## src/rtl/cdc_fifo_reader.sv

```systemverilog
// Read side of a registered-output FIFO: a pre-set acknowledge plus a small
// circular buffer that absorbs the one-cycle skid between ack and data.
module cdc_fifo_reader #(
  parameter int unsigned data_width = 32,
  parameter int unsigned depth      = 4
) (
  input  logic                         clk,
  input  logic                         reset_n,
  input  logic [data_width-1:0]        fifo_read_data,
  input  logic                         fifo_read_valid,
  output logic                         fifo_read_ack,
  output logic [data_width-1:0]        out_data,
  output logic                         out_valid,
  input  logic                         out_ready,
  output logic [$clog2(depth+1)-1:0]   level,
  output logic                         overflow
);

  localparam int unsigned   LW   = $clog2(depth + 1);
  localparam int unsigned   PW   = $clog2(depth);
  localparam logic [LW-1:0] FULL = LW'(depth);
  localparam logic [PW-1:0] LAST = PW'(depth - 1);

  logic [data_width-1:0] r_mem [depth];
  logic [PW-1:0]         r_head;
  logic [PW-1:0]         r_tail;
  logic [LW-1:0]         r_level;
  logic                  r_ack_q;
  logic                  r_overflow;

  logic                  w_capture;
  logic                  w_pop;
  logic                  w_full;
  logic                  w_store;
  logic [LW:0]           w_sum;

  function automatic logic [PW-1:0] wrap_inc(input logic [PW-1:0] p);
    return (p == LAST) ? '0 : p + PW'(1);
  endfunction

  // A word is new only if the FIFO advanced at the previous edge; otherwise it is a repeat.
  assign w_capture     = fifo_read_valid & r_ack_q;
  assign w_pop         = out_valid & out_ready;
  assign w_full        = (r_level == FULL);
  assign w_store       = w_capture & (~w_full | w_pop);
  // Ack reserves a slot for the word already in flight; one bit wider so depth+1 fits.
  assign w_sum         = {1'b0, r_level} + (LW+1)'(w_capture);
  assign fifo_read_ack = (w_sum < (LW+1)'(depth));

  assign out_valid = (r_level != '0);
  assign out_data  = r_mem[r_head];
  assign level     = r_level;
  assign overflow  = r_overflow;

  always_ff @(posedge clk or negedge reset_n) begin
    if (!reset_n) begin
      r_ack_q    <= 1'b0;
      r_level    <= '0;
      r_head     <= '0;
      r_tail     <= '0;
      r_overflow <= 1'b0;
    end else begin
      r_ack_q <= fifo_read_ack;
      if (w_store) r_tail <= wrap_inc(r_tail);
      if (w_pop)   r_head <= wrap_inc(r_head);
      if (w_capture && w_full && !w_pop) r_overflow <= 1'b1;
      if (w_store && !w_pop)
        r_level <= r_level + LW'(1);
      else if (w_pop && !w_store)
        r_level <= r_level - LW'(1);
    end
  end

  always_ff @(posedge clk) begin
    if (w_store) r_mem[r_tail] <= fifo_read_data;
  end

endmodule

```

## config.mk

```make
export PLATFORM = ihp-sg13g2
export DESIGN_NAME = cdc_fifo_reader
export DESIGN_NICKNAME = d
export VERILOG_FILES = /design/src/rtl/cdc_fifo_reader.sv
export SDC_FILE = /design/constraint.sdc
export NUM_CORES = 1
export LEC_CHECK = 0
export BUFFER_PORTS_ARGS = -buffer_cell sg13g2_buf_2
export CAP_MARGIN = 20
export CORE_ASPECT_RATIO = 1.2
export CORE_MARGIN = 22
export CORE_UTILIZATION = 56
export CTS_CLUSTER_SIZE = 5
export DETAILED_ROUTE_END_ITERATION = 12
export HOLD_SLACK_MARGIN = 0.05
export PLACE_DENSITY = 0.8
export SLEW_MARGIN = 20
export SYNTH_ARGS = -nofsm -noshare
export SYNTH_HDL_FRONTEND = slang
export SYNTH_SLANG_ARGS = --single-unit
```

## constraint.sdc

```tcl
create_clock -name clk -period 1.14 [get_ports clk]
set_input_delay 0.228 -clock clk [delete_from_list [all_inputs] [get_ports clk]]
set_output_delay 0.228 -clock clk [all_outputs]
set_load 0.01 [all_outputs]
```

==> results of run 1 <==
[kinds of logic after synthesis]
| family | count (synthesis) | share of synthesized area |
|---|---|---|
| and+or+nand+nor | 24 | 0.0214 |
| AOI/OAI and AO/OA | 10 | 0.00900 |
| DFF | 137 | 0.595 |
| xor gates and xnor gates | 5 | 0.00643 |
| muxes | 160 | 0.314 |
| other | 1 | 0.000643 |
| buffers and inverters | 29 | 0.0543 |
[per-stage QoR]
step / cell area (um2) / cells / hold WS (ps) / TNS [ps]
2_1_floorplan: 12200 / 493 / 287 / 0
4_1_cts: 15000 / 657 / 57.0 / -5570
3_3_place_gp: 13100 / 585 / 273 / -1690
6_report: 15300 / 676 / 73.9 / -4650
5_1_grt: 15300 / 676 / 51.8 / -8290
3_5_place_dp: 13100 / 585 / 280 / -2830
[where the power goes]
group / switching [mW] / internal, mW
sequential: 0.879 / 9.86
clock: 1.71 / 4.18
combinational: 2.55 / 4.86
[Yosys cell counts]
master | n | area [um2]
sg13g2_a21oi_1 | 4 | 36.3
sg13g2_a21oi_2 | 1 | 14.5
sg13g2_a221oi_1 | 1 | 14.5
sg13g2_and2_1 | 1 | 9.07
sg13g2_and3_1 | 2 | 25.4
sg13g2_buf_1 | 6 | 43.5
sg13g2_buf_16 | 6 | 272
sg13g2_buf_2 | 4 | 36.3
sg13g2_buf_4 | 1 | 14.5
sg13g2_buf_8 | 10 | 236
sg13g2_dfrbpq_1 | 137 | 6710
sg13g2_inv_1 | 2 | 10.9
sg13g2_mux2_1 | 128 | 2320
sg13g2_mux4_1 | 32 | 1220
sg13g2_nand2_1 | 3 | 21.8
sg13g2_nand2_2 | 2 | 21.8
sg13g2_nand2b_1 | 1 | 9.07
sg13g2_nand3_1 | 3 | 27.2
sg13g2_nand3b_1 | 4 | 50.8
sg13g2_nand4_1 | 1 | 10.9
sg13g2_nor2_1 | 3 | 21.8
sg13g2_nor2b_1 | 1 | 9.07
sg13g2_nor2b_2 | 1 | 12.7
sg13g2_nor3_1 | 1 | 9.07
sg13g2_o21ai_1 | 4 | 36.3
sg13g2_or3_1 | 1 | 12.7
sg13g2_tiehi | 1 | 7.26
sg13g2_xnor2_1 | 4 | 58.1
sg13g2_xor2_1 | 1 | 14.5
[per-layer routing]
| layer | wire length, um | vias to the layer above | GRT usage |
|---|---|---|---|
| Metal5 | 0 | - | 0 |
| Metal4 | 124 | 0 | 0 |
| Metal3 | 8130 | 30 | 0.117 |
| Metal2 | 11300 | 1734 | 0.204 |
| Metal1 | - | 1999 | - |
[state kept, by name (all words and copies together) (netlist names)]
register  count
r_tail        2
level         3
r_mem       128
r_ack_q       1
r_head        2
overflow      1
[how the worst min path moves through the flow]
stage | start | endpoint | slack, ps | cells past startpoint
2_1_floorplan | r_tail[1] | r_tail[1] | 290 | 1
3_3_place_gp | overflow | overflow | 270 | 1
3_5_place_dp | overflow | overflow | 280 | 1
4_1_cts | reset_n | r_head[0] | 60 | 1
5_1_grt | fifo_read_data[19] | r_mem[0][19] | 50 | 2
6_report | reset_n | r_head[1] | 70 | 1
[cell type report]
class,instances,share of cell area
Sequential cell,137,0.440
Multi-Input combinational cell,199,0.260
Timing Repair Buffer,152,0.138
Clock buffer,49,0.0984
Tie cell,128,0.0608
Clock inverter,9,0.00320
Inverter,2,0.000712
[timing repair]
action | CTS | global route
setup buffers | 14 | 23
pin swaps | 2 | 8
hold buffers | 0 | 0
endpoints found under the setup margin | 54 | 104
gates resized for setup | 29 | 15
==> results_dict.tcl, run 1 <==
set metrics [dict create \
    num_io_pins 74 \
    ff_latch_area_mm2 0.00672 \
    detail-route-antenna-nets 0 \
    h-tree-depth 5 \
    timing.final.max_slew_violations 0 \
    seq_area_frac_synth 0.595 \
    worst_path_dominant_cell_family "buffers and inverters" \
    number_of_global_route_vias_before_repair 4282 \
    slew_headroom 0.925 \
    num_tap_cells 0 \
    vias 3763 \
    power_density_mw_per_mm2 1570 \
    result_of_the_run "complete, but fails checks" \
    worst_ep_required_time_ps 910 \
    max_capacitance_violation_total 0 \
    critPathCaptureType "output pin" \
    timing_worst_slew_pin_value_ps 189 \
    violations "fanout limit, setup timing" \
    yosys_warnings 1 \
    antenna-diode-count 0 \
    detail_route.vias_per_cell 5.57 \
    cp-startpoint "r_head[0]" \
    cp-endpoint "out_data[20]" \
    critical_path_cell_count 4 \
    worst-path-buf-inv 3 \
    layout_commonest_cell "sg13g2_dfrbpq_1" \
    post_synth_inst_count 366 \
    cpMaxStageDelayCell "sg13g2_mux4_1" \
    root_buffer "sg13g2_buf_8" \
    max-vdd-ir-drop_mv 19.2 \
    floorplan.initialDensity 0.578 \
    syn_area_mm2 0.0113 \
    drt_first_iter_violations 210 \
    cts_max_path_buffers 3 \
    fmax_mhz 756 \
    power.leakage_nw 424 \
    fp.dieArea_mm2 0.0346 \
    cts.sinks 137 \
    setup.worst_path.class "flop to output pin" \
    dp.final_hpwl_mm 13.6 \
    post-place-ws_ps -87.7 \
    nets 705 \
    synth_area_per_cell_um2 30.8 \
    port_buffers 73 \
    utilization 0.783 \
    final_min_period_over_clock_period 1.16 \
    cp.arrival_ps 1090 \
    netlist-cell-type-count 29 \
    multi_input_comb_area_mm2 0.00397 \
    wirelength_mm 19.6 \
    die_w_um 174 \
    finalWeightedCongestion 0.512 \
    cts_tree "built" \
    grt_remaining_overflow 0 \
    crit_chain "buf_8, buf_16, mux4_1, buf_2" \
    grt_setup_unrepaired "yes" \
    core.rowCount 40 \
    num-fill-cells 673 \
    die_span_y_um 200 \
    critical_path.max_stage_delay_ps 250 \
    antenna_violations_before_repair 0 \
    final-setup-viol-count 39 \
    worst_r2r_path_depth 8 \
    numCtsBuffers 49 \
    core-area_mm2 0.0195 \
    area_delta_synth_final_pct 35.4 \
    drtPass1Iterations 4 \
    final_cell_mix "sg13g2_dfrbpq_1 (132), sg13g2_mux2_1 (128), sg13g2_tiehi (128)" \
    worstReg2RegStart "level[1]" \
    post-route-worst-setup-slack_ps -183 \
    grt_first_pass_wirelength_mm 30.1 \
    fin_worst_skew_ps 5.47 \
    r2r_setup_slk_ps -20 \
    drc 0 \
    clkLatencyLatePin_ps 370 \
    power.total_mw 24.0 \
    fanout_violations 1 \
    grt_max_degree 17 \
    hold_violations 0 \
    critical_path.startpoint_type "flop" \
    post_drt_wl_per_cell_um 28.9 \
    clk_pin_slew_worst_paths_ps 20 \
    timing.final.crit_period_ps 1320 \
    worst_r2r_endpoint "r_mem[1][12]" \
    ys_seq_elements 137 \
    gr-usage-all-layers 0.0774 \
    drive_gt1_frac 0.271 \
    hold_class "primary input to async pin" \
    cp_max_fo 8 \
]
(Power assumes the default switching activity.)
==> inputs of run 2 (changes only) <==
--- a/config.mk
+++ b/config.mk
@@ -7,13 +7,15 @@
 export LEC_CHECK = 0
 export BUFFER_PORTS_ARGS = -buffer_cell sg13g2_buf_2
 export CAP_MARGIN = 20
+export CELL_PAD_IN_SITES_DETAIL_PLACEMENT = 1
+export CELL_PAD_IN_SITES_GLOBAL_PLACEMENT = 2
 export CORE_ASPECT_RATIO = 1.2
 export CORE_MARGIN = 22
-export CORE_UTILIZATION = 56
+export CORE_UTILIZATION = 40
 export CTS_CLUSTER_SIZE = 5
 export DETAILED_ROUTE_END_ITERATION = 12
 export HOLD_SLACK_MARGIN = 0.05
-export PLACE_DENSITY = 0.8
+export PLACE_DENSITY = 0.74
 export SLEW_MARGIN = 20
 export SYNTH_ARGS = -nofsm -noshare
 export SYNTH_HDL_FRONTEND = slang
==> results_dict.tcl, run 2 (synthesized netlist as in run 1, its figures left out) <==
set metrics [dict create \
    finalInstanceArea_mm2 0.0153 \
    power_density_mw_per_mm2 1560 \
    final_cell_mix "sg13g2_dfrbpq_1 (133), sg13g2_mux2_1 (128), sg13g2_tiehi (128)" \
    hold_depth 2 \
    critical_path.startpoint_type "flop" \
    post_drt_wl_per_cell_um 30.4 \
    crit_top_cell "sg13g2_buf_8" \
    largest_register_ffs 128 \
    cp.arrival_ps 1130 \
    antenna_violations_before_repair 0 \
    max_capacitance_violation_total 0 \
    switching_share 0.217 \
    worst_r2r_path_depth 7 \
    final_min_period_over_clock_period 1.19 \
    timing.final.max_slew_violations 0 \
    critPathCaptureType "output pin" \
    power.combinational.fraction 0.306 \
    p_int_mw 18.8 \
    fin_worst_skew_ps 5.01 \
    r2r_setup_slk_ps -10 \
    worst_path_dominant_cell_family "buffers and inverters" \
    die_w_um 197 \
    largest-register "r_mem" \
    detail-route-antenna-nets 0 \
    worst_hold_path.endpoint "r_mem[1][30]" \
    result_of_the_run "complete, but fails checks" \
    cpMaxStageDelayCell "sg13g2_mux4_1" \
    drive_gt1_frac 0.260 \
    timing.final.crit_period_ps 1360 \
    power.total_mw 24.0 \
    crit_chain "buf_8, buf_8, mux4_1, buf_2" \
    clkLatencyLatePin_ps 370 \
    power.leakage_nw 867 \
    num_tap_cells 0 \
    fp.dieArea_mm2 0.0450 \
    timing_worst_slew_pin_value_ps 242 \
    worst_r2r_endpoint "r_mem[2][5]" \
    cp_max_fo 7 \
    gr-usage-all-layers 0.0636 \
    worst_ep_required_time_ps 910 \
    fanout_violations 1 \
    h-tree-depth 5 \
    antenna-diode-count 0 \
    drc 0 \
    fmax_mhz 736 \
    dp.final_hpwl_mm 14.9 \
    numCtsBuffers 49 \
    detail_route.vias_per_cell 5.47 \
    grt_remaining_overflow 0 \
    p_clk_frac 0.248 \
    slew_headroom 0.904 \
    floorplan.initialDensity 0.406 \
    hold_start "fifo_read_data[30]" \
    finalWeightedCongestion 0.528 \
    setup.worst_path.class "flop to output pin" \
    drt_first_iter_violations 121 \
    hold_class "primary input to flop" \
    hold_violations 0 \
    cts_tree "built" \
    worst-path-buf-inv 3 \
    core-area_mm2 0.0278 \
    drtPass1Iterations 4 \
    clk_pin_slew_worst_paths_ps 30 \
    violations "fanout limit, setup timing" \
    nets 717 \
    cts.sinks 137 \
    grt_first_pass_wirelength_mm 31.6 \
    core.rowCount 48 \
    die_span_y_um 228 \
    grt_max_degree 17 \
    netSwitchingPower_mw 5.20 \
    layout_commonest_cell "sg13g2_dfrbpq_1" \
    num_io_pins 74 \
    wirelength_mm 20.9 \
    grt_setup_unrepaired "yes" \
    final-setup-viol-count 35 \
    port_buffers 73 \
    p_seq_frac 0.446 \
    post-route-worst-setup-slack_ps -219 \
    area_delta_synth_final_pct 35.9 \
    number_of_global_route_vias_before_repair 4354 \
    max-vdd-ir-drop_mv 13.9 \
    root_buffer "sg13g2_buf_8" \
    cts_max_path_buffers 3 \
    vias 3761 \
    worstReg2RegStart "r_ack_q" \
    critical_path.max_stage_delay_ps 250 \
    post_place_instance_area_mm2 0.0130 \
]
## run 2: cell count changes in the layout (fill, tap and decap cells not counted), moves of 3 or more
cell	change
sg13g2_buf_1	+11
sg13g2_buf_4	+4
sg13g2_buf_8	-5
sg13g2_dlygate4sd3_1	+3
## run 2: power groups by stage
stage                     sequential (mW)  combinational [mW]  clock, mW
after floorplan                      10.4                4.74          0
after global placement               10.7                6.60          0
after detailed placement             10.8                6.69          0
after CTS                            10.7                7.08       6.02
after global routing                 10.9                7.89       6.27
final                                10.7                7.34       5.94
## run 2: worst reg2reg max path, delay by kind of cell (launching register included)
kind | cells | stage delay [ps]
AO/OA/AOI/OAI | 1 | 120
AND/OR/NAND/NOR | 2 | 250
multiplexers | 1 | 140
buffers and inverters | 3 | 330
flip-flops | 1 | 200
## run 2: layout make-up
type                       count  area, um2
fill                        1578      12400
clock buffer                  49       1500
sequential                   137       6720
inverter                       2       10.9
timing repair buffer         164       2160
clock inverter                 9       49.0
tie                          128        929
multi-input combinational    199       3970
## run 2: layer usage
metal	wire length, um	global-route usage	vias up	share of wire
Metal5	0	0	-	0
Metal4	36	0	0	0.0017
Metal3	9200	0.100	6	0.44
Metal2	11700	0.161	1736	0.56
Metal1	-	-	2019	-
## run 2: through the flow
step / hold WS, ps / setup WS, ps / TNS [ps] / utilization / instances
2_1_floorplan: 287 / 49.2 / 0 / - / 493
3_3_place_gp: 277 / -63.3 / -3960 / 0.469 / 588
3_5_place_dp: 298 / -86.1 / -5540 / 0.469 / 588
4_1_cts: 50.8 / -243 / -7090 / 0.537 / 669
5_1_grt: 50.2 / -283 / -9610 / 0.552 / 688
6_report: 74.7 / -219 / -5880 / 0.552 / 688
## run 2: how the worst max path moves through the flow
stage	start	endpoint	slack (ps)	depth (start not counted)
3_3_place_gp	out_ready	r_mem[3][23]	-60	7
4_1_cts	r_head[0]	out_data[28]	-240	4
3_5_place_dp	fifo_read_valid	r_mem[3][21]	-90	7
2_1_floorplan	level[2]	r_mem[3][10]	50	7
5_1_grt	r_head[0]	out_data[0]	-280	4
6_report	r_head[0]	out_data[0]	-220	4
## run 2: timing repair
action	CTS	global route
hold endpoints to repair	2	1
pin swaps	4	10
setup buffers	21	22
resized for setup	20	24
hold buffers	2	1
setup endpoints to repair	46	73
